File: src/rtl/t5_dwb_ctl.sv
// Data-side Wishbone sequencer for the tra5 barrel pipeline: X-stage load/store decode,
// byte-lane steering, one classic bus cycle per access, stall generation and fault reporting.
module t5_dwb_ctl #(
    parameter int XLEN = 32,
    parameter int TMO  = 15
) (
    input  logic            sclk,
    input  logic            srst,
    input  logic            ext_ena,
    input  logic            xvld,
    input  logic [6:2]      xopc,
    input  logic [14:12]    xfn3,
    input  logic [XLEN-1:0] xadr,
    input  logic [XLEN-1:0] xdat,
    input  logic [1:0]      xhart,
    input  logic            dwb_ack,
    input  logic [XLEN-1:0] dwb_dti,
    output logic [XLEN-1:0] dwb_adr,
    output logic [XLEN-1:0] dwb_dto,
    output logic [3:0]      dwb_sel,
    output logic            dwb_stb,
    output logic            dwb_cyc,
    output logic            dwb_wre,
    output logic            sena,
    output logic [3:0]      xsel,
    output logic            xstb,
    output logic            xwre,
    output logic [XLEN-1:0] mdti,
    output logic            fault,
    output logic [1:0]      fhart,
    output logic            fcause,
    output logic [1:0]      dbg_state
);

    // Wishbone handshake: a cycle is open while stb=cyc=1; the slave ends it with a
    // one-cycle dwb_ack; with no ack after TMO WAIT cycles the cycle is abandoned.
    typedef enum logic [1:0] {
        S_IDLE = 2'd0,
        S_WAIT = 2'd1,
        S_DONE = 2'd2
    } state_t;

    state_t          state;
    logic [7:0]      tmo_cnt;
    logic [1:0]      hart_q;
    logic            is_load;
    logic            is_store;
    logic            mem;
    logic            mis;
    logic [3:0]      lane_sel;
    logic [XLEN-1:0] lane_dto;
    logic            issue;
    logic            mis_fault;
    logic            stall;
    logic            tmo_hit;
    logic            unused_fn3;

    assign unused_fn3 = xfn3[14];
    assign is_load    = (xopc == 5'b00000);
    assign is_store   = (xopc == 5'b01000);
    assign mem        = xvld & (is_load | is_store);

    always_comb begin
        lane_sel = 4'h0;
        lane_dto = xdat;
        mis      = 1'b1;
        case (xfn3[13:12])
            2'b00: begin
                lane_sel = 4'b0001 << xadr[1:0];
                lane_dto = {4{xdat[7:0]}};
                mis      = 1'b0;
            end
            2'b01: begin
                lane_sel = xadr[1] ? 4'hC : 4'h3;
                lane_dto = {2{xdat[15:0]}};
                mis      = xadr[0];
            end
            2'b10: begin
                lane_sel = 4'hF;
                lane_dto = xdat;
                mis      = |xadr[1:0];
            end
            default: mis = 1'b1;
        endcase
    end

    assign issue     = mem & ~mis & ext_ena;
    assign mis_fault = mem & mis & ext_ena;
    assign tmo_hit   = (tmo_cnt == 8'(TMO - 1));
    assign stall     = ((state == S_IDLE) & issue) | (state == S_WAIT);
    assign sena      = ext_ena & ~stall;
    assign dbg_state = state;

    always_ff @(posedge sclk) begin
        if (srst) begin
            state   <= S_IDLE;
            tmo_cnt <= 8'd0;
            hart_q  <= 2'd0;
            dwb_adr <= '0;
            dwb_dto <= '0;
            dwb_sel <= 4'h0;
            dwb_stb <= 1'b0;
            dwb_cyc <= 1'b0;
            dwb_wre <= 1'b0;
            xsel    <= 4'h0;
            xstb    <= 1'b0;
            xwre    <= 1'b0;
            mdti    <= '0;
            fault   <= 1'b0;
            fhart   <= 2'd0;
            fcause  <= 1'b0;
        end else begin
            fault <= 1'b0;
            case (state)
                S_IDLE: begin
                    if (issue) begin
                        dwb_adr <= {xadr[XLEN-1:2], 2'b00};
                        dwb_sel <= lane_sel;
                        dwb_dto <= lane_dto;
                        dwb_wre <= is_store;
                        dwb_stb <= 1'b1;
                        dwb_cyc <= 1'b1;
                        tmo_cnt <= 8'd0;
                        hart_q  <= xhart;
                        state   <= S_WAIT;
                    end else if (mis_fault) begin
                        fault  <= 1'b1;
                        fcause <= 1'b0;
                        fhart  <= xhart;
                    end
                end
                S_WAIT: begin
                    if (dwb_ack) begin
                        mdti    <= dwb_dti;
                        xsel    <= dwb_sel;
                        xwre    <= dwb_wre;
                        dwb_stb <= 1'b0;
                        dwb_cyc <= 1'b0;
                        xstb    <= 1'b1;
                        state   <= S_DONE;
                    end else if (tmo_hit) begin
                        // Abandoned access: no data, back stage drops it on the fault pulse.
                        mdti    <= '0;
                        xsel    <= 4'h0;
                        xwre    <= 1'b0;
                        dwb_stb <= 1'b0;
                        dwb_cyc <= 1'b0;
                        fault   <= 1'b1;
                        fcause  <= 1'b1;
                        fhart   <= hart_q;
                        xstb    <= 1'b1;
                        state   <= S_DONE;
                    end else begin
                        tmo_cnt <= tmo_cnt + 8'd1;
                    end
                end
                S_DONE: begin
                    if (ext_ena) begin
                        xstb  <= 1'b0;
                        state <= S_IDLE;
                    end
                end
                default: state <= S_IDLE;
            endcase
        end
    end

endmodule

File: config.mk
export PLATFORM = ihp-sg13g2
export DESIGN_NAME = t5_dwb_ctl
export DESIGN_NICKNAME = d
export VERILOG_FILES = /design/src/rtl/t5_dwb_ctl.sv
export SDC_FILE = /design/constraint.sdc
export NUM_CORES = 1
export LEC_CHECK = 0
export BUFFER_PORTS_ARGS = -buffer_cell sg13g2_buf_1
export CAP_MARGIN = 15
export CORE_ASPECT_RATIO = 2
export CORE_MARGIN = 35
export CORE_UTILIZATION = 46
export DETAILED_ROUTE_END_ITERATION = 10
export PLACE_DENSITY = 0.83
export SETUP_SLACK_MARGIN = 0.02
export SYNTH_ARGS = -nofsm -noshare
export SYNTH_HDL_FRONTEND = slang
export SYNTH_SLANG_ARGS = --single-unit
export TNS_END_PERCENT = 50
File: constraint.sdc
create_clock -name sclk -period 1.4 [get_ports sclk]
set_clock_uncertainty 0.2 [all_clocks]
set_input_delay 0.35 -clock sclk [delete_from_list [all_inputs] [get_ports sclk]]
set_output_delay 0.35 -clock sclk [all_outputs]
set_load 0.01 [all_outputs]
; ---- Word-level counts from Yosys, hierarchy flattened
; Cells that the tools add are included.
[word_totals]
reg_bits = 122
latch_bits = 0
ram_bits = 0
romBits = 0
input_bits = 111
output_inout_bits = 116
wordCells = 96
n_memories = 0
[classes]
add_sub_neg = 1
mul = 0
div = 0
n_lt_le_gt_ge = 0
eq_ne = 14
shift = 1
n_mux = 40
bitwise_logic = 11
reduce_logical = 14
[ops]
columns = op, count
row1 = 2-to-1 mux 32 bit, 2
row2 = case mux 32 bit (2 select lines), 1
row3 = 2-to-1 mux 8 bit, 3
row4 = 2-to-1 mux 2 bit, 8
row5 = case mux 8 bit (2 select lines), 1
row6 = 2-to-1 mux 1 bit, 14
row7 = inequality test 2 bit (second input constant), 7
row8 = 2-to-1 mux 4 bit, 3
row9 = case mux 4 bit (3 select lines), 1
row10 = AND reduction 3 bit, 3
row11 = adder 8 x 1 -> 8 bit (second input constant), 1
row12 = equality test 8 x 4 -> 1 bit (second input constant), 1
row13 = case mux 1 bit (2 select lines), 4
row14 = bitwise AND 1 bit, 7
row15 = case mux 2 bit (3 select lines), 1
row16 = nonzero test 2 bit, 3
row17 = equality test 5 x 4 -> 1 bit (second input constant), 1
row18 = logical NOT 5 bit, 1
row19 = AND reduction 5 bit, 1
row20 = equality test 2 x 1 -> 1 bit (second input constant), 2
row21 = equality test 2 bit (second input constant), 2
row22 = logical NOT 2 bit, 2
row23 = case mux 2 bit (2 select lines), 1
row24 = AND reduction 2 bit, 2
row25 = other kinds (7), 9

; ---- Logic depth before layout (Yosys ltp)
; Gate-level depths: netlist of run 1.
[logic_depth]
ltp_word = 9
mapped_depth = 9
mapped_depth_nobuf = 5

; ---- Worst setup path before layout of run 1
; OpenSTA, ideal clock, no wires.
[synth_timing]
path_type = input-to-reg
start = in xopc[4] (netlist bit)
end = reg dwb_dto[24]
setup_ps = 127
arrival_ps = 1241
required_time_ps = 1073
slack_ps = -168
path_stages = 8
n_path_buf = 3
cell_sequence = or4_1 -> nor4_2 -> and2_1 -> buf_8 -> buf_16 -> buf_16 -> nand2_2 -> a21oi_2
[synth_via]
elab_chain_len = 6
word_cells_on_any_way = 7
cone_classes = eq/ne (1) / bitwise (4) / reduce/logical (2)
[synth_rtl]
columns = item, line
row1 = start: declaration, 11  ; input logic [6:2] xopc,
row2 = equality test 5 x 4 -> 1 bit or logical NOT 5 bit (tied branches), "60, 59"
row3 = bitwise OR 1 bit *, 61  ; assign mem = xvld & (is_load | is_store);
row4 = bitwise AND 1 bit *, 61
row5 = bitwise AND 1 bit * (2 in a row), 87  ; assign issue = mem & ~mis & ext_ena;
row6 = AND reduction 2 bit (no line) *, n/a
row7 = end signal: assignment, 119  ; dwb_dto <= lane_dto;
row8 = end: declaration, 19  ; output logic [XLEN-1:0] dwb_dto,
; Mark *: on every way between the ends. The rest lies on a longest branch, timed or not.
; A chain may end at the register's enable or synchronous reset.

; ---- Worst setup path in the final report of run 1
[layout_timing]
start = in xopc[4] (netlist bit)
end = out sena
[layout_via]
elab_chain_len = 9
word_cells_on_any_way = 10
cone_classes = eq/ne (1) / bitwise (8) / reduce/logical (1)
[layout_rtl]
columns = item, line
row1 = equality test 5 x 4 -> 1 bit or logical NOT 5 bit (tied branches), "60, 59"
row2 = bitwise OR 1 bit *, 61
row3 = bitwise AND 1 bit *, 61
row4 = bitwise AND 1 bit * (2 in a row), 87
row5 = bitwise AND 1 bit *, 90  ; assign stall = ((state == S_IDLE) & issue) | (state == S_WAIT);
row6 = bitwise OR 1 bit *, 90
row7 = NOT 1 bit *, 91  ; assign sena = ext_ena & ~stall;
row8 = bitwise AND 1 bit *, 91
row9 = end: declaration, 24  ; output logic sena,
; Marked as above.

==> results of run 1 <==
[worst register-to-register path: cells and delay by family (launching register included)]
family                 cells  stage delay [ps]
AO/OA/AOI/OAI              2              310
AND/OR/NAND/NOR            3              290
buffers and inverters      2              240
flip-flops                 1              210
[timing repair]
item	4_1_cts	5_1_grt
setup buffers	2	15
resized for setup	11	41
hold buffers	67	1
endpoints found under the setup margin	25	90
endpoints found under the hold margin	67	1
pin swaps	2	12
[cell usage in the layout, fill, tap and decap left out, types with 5 or more instances in the layout]
cell	instances
o21ai_1	57
buf_2	24
nor2b_1	10
nor3_2	12
buf_16	18
nor2_2	16
nor2_1	29
nor3_1	13
a21oi_1	60
inv_1	52
nand2_1	142
nand2_2	11
buf_8	50
and2_1	5
dlygate4sd3_1	68
tiehi	122
a21oi_2	14
nand3_1	6
buf_1	285
buf_4	9
dfrbpq_1	119
mux2_1	20
[how the worst max path moves through the flow]
stage | end | slack, ps | cells past startpoint
after global routing | sena | -280 | 7
after floorplan | dwb_dto[24] | -130 | 8
after global placement | dwb_adr[25] | -320 | 9
after CTS | sena | -250 | 7
after detailed placement | dwb_adr[29] | -350 | 9
final | sena | -260 | 7
[cell families (layout without fill, tap and decap cells)]
family                 Yosys count  count (layout)  synth area share
other                            2             124          0.001335
AO/OA/AOI/OAI                  136             136            0.1191
AND/OR/NAND/NOR                266             266            0.2104
multiplexers                    20              20           0.03337
flip-flops                     122             122            0.5496
buffers and inverters           96             507           0.08625
[sequential cells by signal, indices dropped and copies added, names as in the netlist]
register	cells
mdti	32
dwb_sel	4
dwb_wre	1
fcause	1
xwre	1
dwb_cyc	1
dbg_state	2
fhart	2
xsel	4
hart_q	2
dwb_dto	32
fault	1
dwb_adr	30
tmo_cnt	8
xstb	1
[area by class of cell]
type	instances	area share
clock inverter	6	0.001955
timing repair buffer	405	0.2405
multi-input combinational	422	0.2402
inverter	47	0.01542
clock buffer	49	0.09002
sequential	122	0.3580
tie	124	0.05386
[power groups by stage]
stage	combinational, W	clock, W	sequential [W]
floorplan	0.000170	0	0.00478
global placement	0.000303	0	0.00478
detailed placement	0.000307	0	0.00478
CTS	0.000427	0.00481	0.00474
global route	0.000504	0.00504	0.00474
finish	0.000467	0.00482	0.00475
[per-layer routing]
metal	global-route usage	part of all wire	wire [um]
Metal5	0	0	0
Metal3	0.1268	0.42	14830
Metal4	0.001812	0.046	1654
Metal2	0.2304	0.54	19190
[through the flow]
stage | power (W) | utilization | setup slack [ps] | setup TNS, ps | hold slack, ps
2_1_floorplan | 0.004953 | - | -125.7 | -6145 | 72.57
3_3_place_gp | 0.005084 | 0.5947 | -321.3 | -21480 | 78.67
3_5_place_dp | 0.005089 | 0.5947 | -352.4 | -22560 | 84.43
4_1_cts | 0.009983 | 0.7115 | -245.2 | -245.2 | 9.816
5_1_grt | 0.01029 | 0.7276 | -282.8 | -740.0 | 27.57
6_report | 0.01003 | 0.7276 | -263.2 | -329.1 | 37.39
==> flow_summary.toml, run 1 <==
[synthesis]
synth_top_area_frac = 0.5496
synth_most_common_cell = "nand2_1"
ys_ff_latch = 122
ys_seq_area_frac = 0.5496
synth_cells = 642
yosysTopAreaCell = "dfrbpq_1"
synth.avg_cell_area_um2 = 16.94
ys_warn_count = 1
ys_top_cells_by_count = "145 x nand2_1, 122 x dfrbpq_1, 65 x a21oi_1, 57 x o21ai_1, 47 x inv_1"
synth_ff_type = "dfrbpq_1"
synth_area_leaders = "dfrbpq_1 55%, nand2_1 9.7%, a21oi_1 5.4%"
syn_area_um2 = 10880
ys_types = 35

[final_layout]
num_antenna_cells = 0
seq_area_um2 = 5982
drive_gt1_frac = 0.1404
final_cell_area_um2 = 16710
stdcell_count = 1175
fill_cells = 979
multi_input_area_um2 = 4013
nNetsFinal = 1282
area_growth_pct = 53.64

[drt]
drt_drc_violations_left = 0
wirelength_um = 35670
dr.pass1.iters = 5
ant_nets = 0
via_per_inst = 5.414
avgRoutedWirePerCell_um = 30.36
num_vias = 6361
drt-initial-drc-count = 415

[worst_hold_path]
worstHoldEndpoint = "dwb_dto[2]"
hp-class = "in -> reg"
min-delay-start = "xdat[2]"
hold_depth = 3

[job]
cap_viol_max_count = 0

[critical_path]
critPathMaxFanout = 2
crit-reg2reg-launch = "tmo_cnt[7]"
cp_common_cell = "buf_2"
critPathLaunchType = "input port"
reg2reg_setup_slack_ps = 10
path_buf_inv = 3
r2r_end = "mdti[17]"
critPathSlowestCell = "or4_1"
required_ps = 850
slowest_delay_ps = 220
crit_chain = "buf_1 > or4_1 > buf_2 > or2_2 > o21ai_1 > a21oi_1 > buf_2"
crit_type = "in -> out"
crit_family = "simple AND/OR/NAND/NOR gates"
rr_worst_depth = 7
crit_start = "xopc[4]"
arrival_ps = 1110
cp-end-kind = "primary output"

[timing]
slew_violations = 0
rsz0062_at_grt = "yes"
finalSetupViolCount = 4
slew_headroom = 0.8879
max_freq_ghz = 0.6012
timing.final.crit_period_ps = 1663
drv_fanout = 1
postLayoutSetupSlackWorst_ps = -263.2
final_hold_viol_count = 0
tightest_slew_ps = 281.2
finalCritPeriodShare = 1.188

[power]
clock_power_share = 0.480
p_int_w = 0.008375
p_sw_w = 0.001657
p_comb_frac = 0.047
p_seq_frac = 0.473
cellLeakagePower_nw = 533.9
p_sw_frac = 0.1651
pwr_density_cell_nw_per_um2 = 600.4
peakVddDrop_uv = 8867

[grt]
grt_pass1_vias = 6113
overflow = 0
grt_pass1_wl_um = 48070
grt_max_degree = 17
antenna_found_initial = 0
grt_use_total = 0.08705

[floorplanning]
fp.coreArea_um2 = 22960
dieHeight_um = 287.5
ios = 227
initial_utilization = 0.4736
fp.dieW_um = 178.7
dieArea_um2 = 51370
taps = 0
rows = 56

[clocking]
cts_sinks = 122
cts-htree-levels = 5
cts_max_path_buffers = 3
cts_tree = "built"
clock_latency_ps = 360
cts_buffers = 49
clkTransAtPathRegs_ps = 20
clock-root-buffer = "buf_8"

[place]
placedCellCount = 1035
io_buffers = 223
place.detailed.hpwl_um = 25140
globalplace.congestion = 0.5763
place_area_um2 = 13660

[run_status]
failed_checks = "max-fanout violations, negative setup slack"
status = "finished with violations"
(Power assumes the default switching activity.)
==> inputs of run 2 (changes only) <==
- CTS_CLUSTER_DIAMETER: unset -> 50
- SETUP_SLACK_MARGIN: 0.02 -> unset
==> flow_summary.toml, run 2 (synthesis results as in run 1) <==
[critical_path]
crit_type = "in -> out"
critPathMaxFanout = 2
crit_chain = "buf_1 > or4_1 > buf_2 > or2_2 > o21ai_1 > a21oi_1 > buf_2"
slowest_delay_ps = 220
cp-end-kind = "primary output"
critPathLaunchType = "input port"
required_ps = 850
crit_family = "simple AND/OR/NAND/NOR gates"
critPathSlowestCell = "or4_1"
path_buf_inv = 3
cp_common_cell = "buf_2"
arrival_ps = 1110

[final_layout]
final_common_cell = "buf_1"
nNetsFinal = 1277
drive_gt1_frac = 0.1359
reg_top3 = "dwb_dto: 32 flops, mdti: 32 flops, dwb_adr: 30 flops"
fill_cells = 980
area_growth_pct = 52.50
num_antenna_cells = 0
layout_common_cells = "282 x buf_1, 144 x nand2_1, 122 x tiehi, 119 x dfrbpq_1, 68 x dlygate4sd3_1"

[grt]
gr-max-usage-layer = "Metal2"
grt_use_metal2 = 0.2304
grt_max_degree = 17
antenna_found_initial = 0
overflow = 0
use_metal3 = 0.1267
grt_pass1_vias = 6113
grt_pass1_wl_um = 48060
grt_use_total = 0.08703
grtUsagemetal4 = 0.001812

[timing]
drv_fanout = 1
postLayoutSetupSlackWorst_ps = -255.9
final_hold_viol_count = 0
fin_tns_setup_ps = -291.6
tightest_slew_ps = 283.1
timing.final.crit_period_ps = 1656
slew_violations = 0
max_freq_ghz = 0.6039
finalSetupViolCount = 4
rsz0062_at_grt = "yes"
finalCritPeriodShare = 1.183
slew_headroom = 0.8871

[floorplanning]
fp.coreArea_um2 = 22960
taps = 0
dieArea_um2 = 51370
fp.dieW_um = 178.7
dieHeight_um = 287.5
ios = 227
rows = 56
initial_utilization = 0.4736

[clocking]
cts_sinks = 122
clock_latency_ps = 360
clkTransAtPathRegs_ps = 20
cts_tree = "built"
cts_buffers = 49
cts_max_path_buffers = 3
cts-htree-levels = 5
clock-root-buffer = "buf_8"

[place]
pre_cts_slack_ps = -352.4
io_buffers = 223
globalplace.congestion = 0.5763
place.detailed.hpwl_um = 25140

[drt]
ant_nets = 0
num_vias = 6239
drt-initial-drc-count = 352
dr.pass1.iters = 5
avgRoutedWirePerCell_um = 29.39
wirelength_um = 34390
via_per_inst = 5.332
drt_drc_violations_left = 0

[power]
pwr_density_cell_nw_per_um2 = 602.8
cellLeakagePower_nw = 541.1
peakVddDrop_uv = 9001

[worst_hold_path]
hp-class = "in -> reg"

[run_status]
failed_checks = "max-fanout violations, negative setup slack"
status = "finished with violations"

[job]
cap_viol_max_count = 0
run 2: changes by cell type in the layout (fill, tap and decap cells not counted), sizes merged:
cell and change:
buf -5
run 2: worst paths after layout:
path                from     endpoint  depth (start not counted)  slack (ps)
max              xopc[4]         sena                          7        -260
min              xdat[5]   dwb_dto[5]                          3          40
max reg2reg   tmo_cnt[1]   tmo_cnt[7]                          6          10
min reg2reg  dwb_adr[16]  dwb_adr[16]                          2          90
run 2: area by class of cell:
type                            count  area, um2  share of cell area
Tie cell                          124      899.9             0.05426
Inverter                           47      257.6             0.01553
Multi-Input combinational cell    422       3999              0.2411
Sequential cell                   122       5982              0.3607
Timing Repair Buffer              400       3910              0.2358
Clock buffer                       49       1504             0.09069
Clock inverter                      6      32.66            0.001969
run 2: metal layers:
metal,wire length [um],up-vias
Metal5,0,-
Metal4,1239,0
Metal3,14520,205
Metal2,18630,2915
Metal1,-,3119
run 2: report_power, final:
group          switching [W]  internal [W]
Sequential        0.00000456       0.00474
Combinational       0.000221      0.000235
Clock                0.00140       0.00339
run 2: through the flow:
stage          total power [W]  hold slack, ps  utilization  std cells  cell area, um2
6_report              0.009997           41.60       0.7223       1170           16590
5_1_grt                0.01026           27.49       0.7223       1170           16590
4_1_cts               0.009982           9.810       0.7107       1159           16320
3_5_place_dp          0.005089           84.43       0.5947       1035           13660
3_3_place_gp          0.005084           78.67       0.5947       1035           13660
2_1_floorplan         0.004953           72.57            -        764           11760
run 2: repair_timing:
action,CTS,global route
hold endpoints to repair,67,1
gates resized for setup,7,33
setup buffers,2,10
hold buffers,67,1
endpoints found under the setup margin,16,71
pin swaps,2,8
run 2: worst register-to-register path: cells and delay by family (launching register included):
family / cells / stage delay [ps]
simple gates: 3 / 650
flops: 1 / 190
buf+inv: 2 / 150
compound gates: 1 / 70
==> inputs of run 3 (changes only) <==
--- a/constraint.sdc
+++ b/constraint.sdc
@@ -4,2 +4,2 @@
 set_output_delay 0.35 -clock sclk [all_outputs]
-set_load 0.01 [all_outputs]
+set_load 0.1 [all_outputs]
==> flow_summary.toml, run 3 (synthesis results as in run 1) <==
[run_status]
status = "finished with violations"
failed_checks = "max-fanout violations, negative setup slack"

[grt]
grt_use_total = 0.08958
overflow = 0
grt_pass1_vias = 6200
antenna_found_initial = 0
grt_max_degree = 17
grt_pass1_wl_um = 49560

[critical_path]
slowest_delay_ps = 230
crit_chain = "buf_1 > or4_1 > buf_2 > or2_2 > o21ai_1 > a21oi_2 > buf_8"
crit-reg2reg-launch = "dbg_state[1]"
critPathLaunchType = "input port"
reg2reg_setup_slack_ps = 60
crit_type = "in -> out"
crit_family = "simple AND/OR/NAND/NOR gates"
rr_worst_depth = 8
critPathMaxFanout = 3
arrival_ps = 1200
critPathSlowestCell = "or4_1"
path_buf_inv = 3
cp-end-kind = "primary output"
r2r_end = "tmo_cnt[7]"
required_ps = 850

[worst_hold_path]
worstHoldEndpoint = "dwb_dto[5]"
min-delay-start = "xdat[5]"
hp-class = "in -> reg"
hold_depth = 3

[timing]
finalCritPeriodShare = 1.250
final_hold_viol_count = 0
slew_violations = 0
fin_tns_setup_ps = -684.4
drv_fanout = 1
timing.final.crit_period_ps = 1750
finalSetupViolCount = 22
slew_headroom = 0.8827
postLayoutSetupSlackWorst_ps = -349.7
tightest_slew_ps = 294.0
max_freq_ghz = 0.5715
rsz0062_at_grt = "yes"

[floorplanning]
dieArea_um2 = 51370
initial_utilization = 0.4736
taps = 0
fp.coreArea_um2 = 22960
rows = 56
ios = 227
dieHeight_um = 287.5
fp.dieW_um = 178.7

[drt]
via_per_inst = 5.359
avgRoutedWirePerCell_um = 30.08
num_vias = 6291
drt-initial-drc-count = 328
dr.pass1.iters = 4
ant_nets = 0
drt_drc_violations_left = 0
wirelength_um = 35310

[power]
peakVddDrop_uv = 13990
cellLeakagePower_nw = 529.3
pwr_density_cell_nw_per_um2 = 588.5

[final_layout]
area_growth_pct = 57.16
nNetsFinal = 1280
num_antenna_cells = 0
reg_top3 = "dwb_dto: 32 flops, mdti: 32 flops, dwb_adr: 30 flops"
final_common_cell = "buf_1"
drive_gt1_frac = 0.2342
fill_cells = 944
final_cell_area_um2 = 17090
layout_common_cells = "167 x buf_1, 144 x nand2_1, 122 x tiehi, 120 x dfrbpq_1, 113 x buf_2"

[clocking]
cts-htree-levels = 5
clock-root-buffer = "buf_8"
clkTransAtPathRegs_ps = 20
cts_max_path_buffers = 3
cts_sinks = 122
clock_latency_ps = 360
cts_tree = "built"
cts_buffers = 49

[place]
place_area_um2 = 14140
globalplace.congestion = 0.5927
place.detailed.hpwl_um = 24990
io_buffers = 223

[job]
cap_viol_max_count = 0
-- run 3: cell count changes in the layout (fill, tap and decap cells not counted), sizes merged --
cell / previous run / this run
dlygate4sd3: 68 / 70
buf: 381 / 383
-- run 3: how the worst max path moves through the flow --
stage | from | to | slack [ps] | cells past startpoint
after floorplan | xopc[6] | sena | -260 | 4
after global placement | xopc[6] | dwb_dto[2] | -340 | 8
after detailed placement | xopc[6] | dwb_dto[3] | -370 | 8
after CTS | xopc[6] | sena | -340 | 7
after global routing | xopc[3] | sena | -390 | 7
final | xopc[3] | sena | -350 | 7
-- run 3: through the flow --
| stage | util | cells | setup slack [ps] | power [W] | hold WS [ps] |
|---|---|---|---|---|---|
| floorplan | - | 764 | -259.9 | 0.005009 | 72.57 |
| global placement | 0.6156 | 1041 | -342.9 | 0.005149 | 80.41 |
| detailed placement | 0.6156 | 1041 | -368.9 | 0.005154 | 86.77 |
| CTS | 0.7341 | 1168 | -337.9 | 0.01005 | 7.863 |
| global route | 0.7443 | 1174 | -389.8 | 0.01030 | 25.79 |
| finish | 0.7443 | 1174 | -349.7 | 0.01006 | 34.56 |
-- run 3: area by class of cell --
class	count	area [um2]	share of cell area
clock buffer	50	1511	0.08843
clock inverter	6	32.66	0.001911
sequential	122	5980	0.3499
multi-input combinational	422	3990	0.2334
timing repair buffer	403	4420	0.2586
inverter	47	257.6	0.01507
tie	124	899.9	0.05265
-- run 3: power by group --
| part | switching, W | internal (W) |
|---|---|---|
| combinational | 0.000281 | 0.000246 |
| sequential | 0.00000482 | 0.00474 |
| clock | 0.00139 | 0.00340 |
| total | 0.00167 | 0.00839 |
-- run 3: metal layers --
metal,wire length (um),global-route usage
Metal5,19,0
Metal4,1840,0.004056
Metal3,15260,0.1355
Metal2,18190,0.2286
-- run 3: worst reg2reg max path: cells and delay by family, from the launching register on --
family	cells	stage delay, ps
buffers and inverters	4	380
AND/OR/NAND/NOR	1	200
AO/OA/AOI/OAI	3	230
flip-flops	1	210
-- run 3: timing repair --
action                     4_1_cts  5_1_grt
pin swaps                        2        5
hold endpoints to repair        70        0
gates cloned                     0        0
setup buffers                    1        7
hold buffers                    70        0
setup endpoints to repair        6      120
resized for setup                5       36
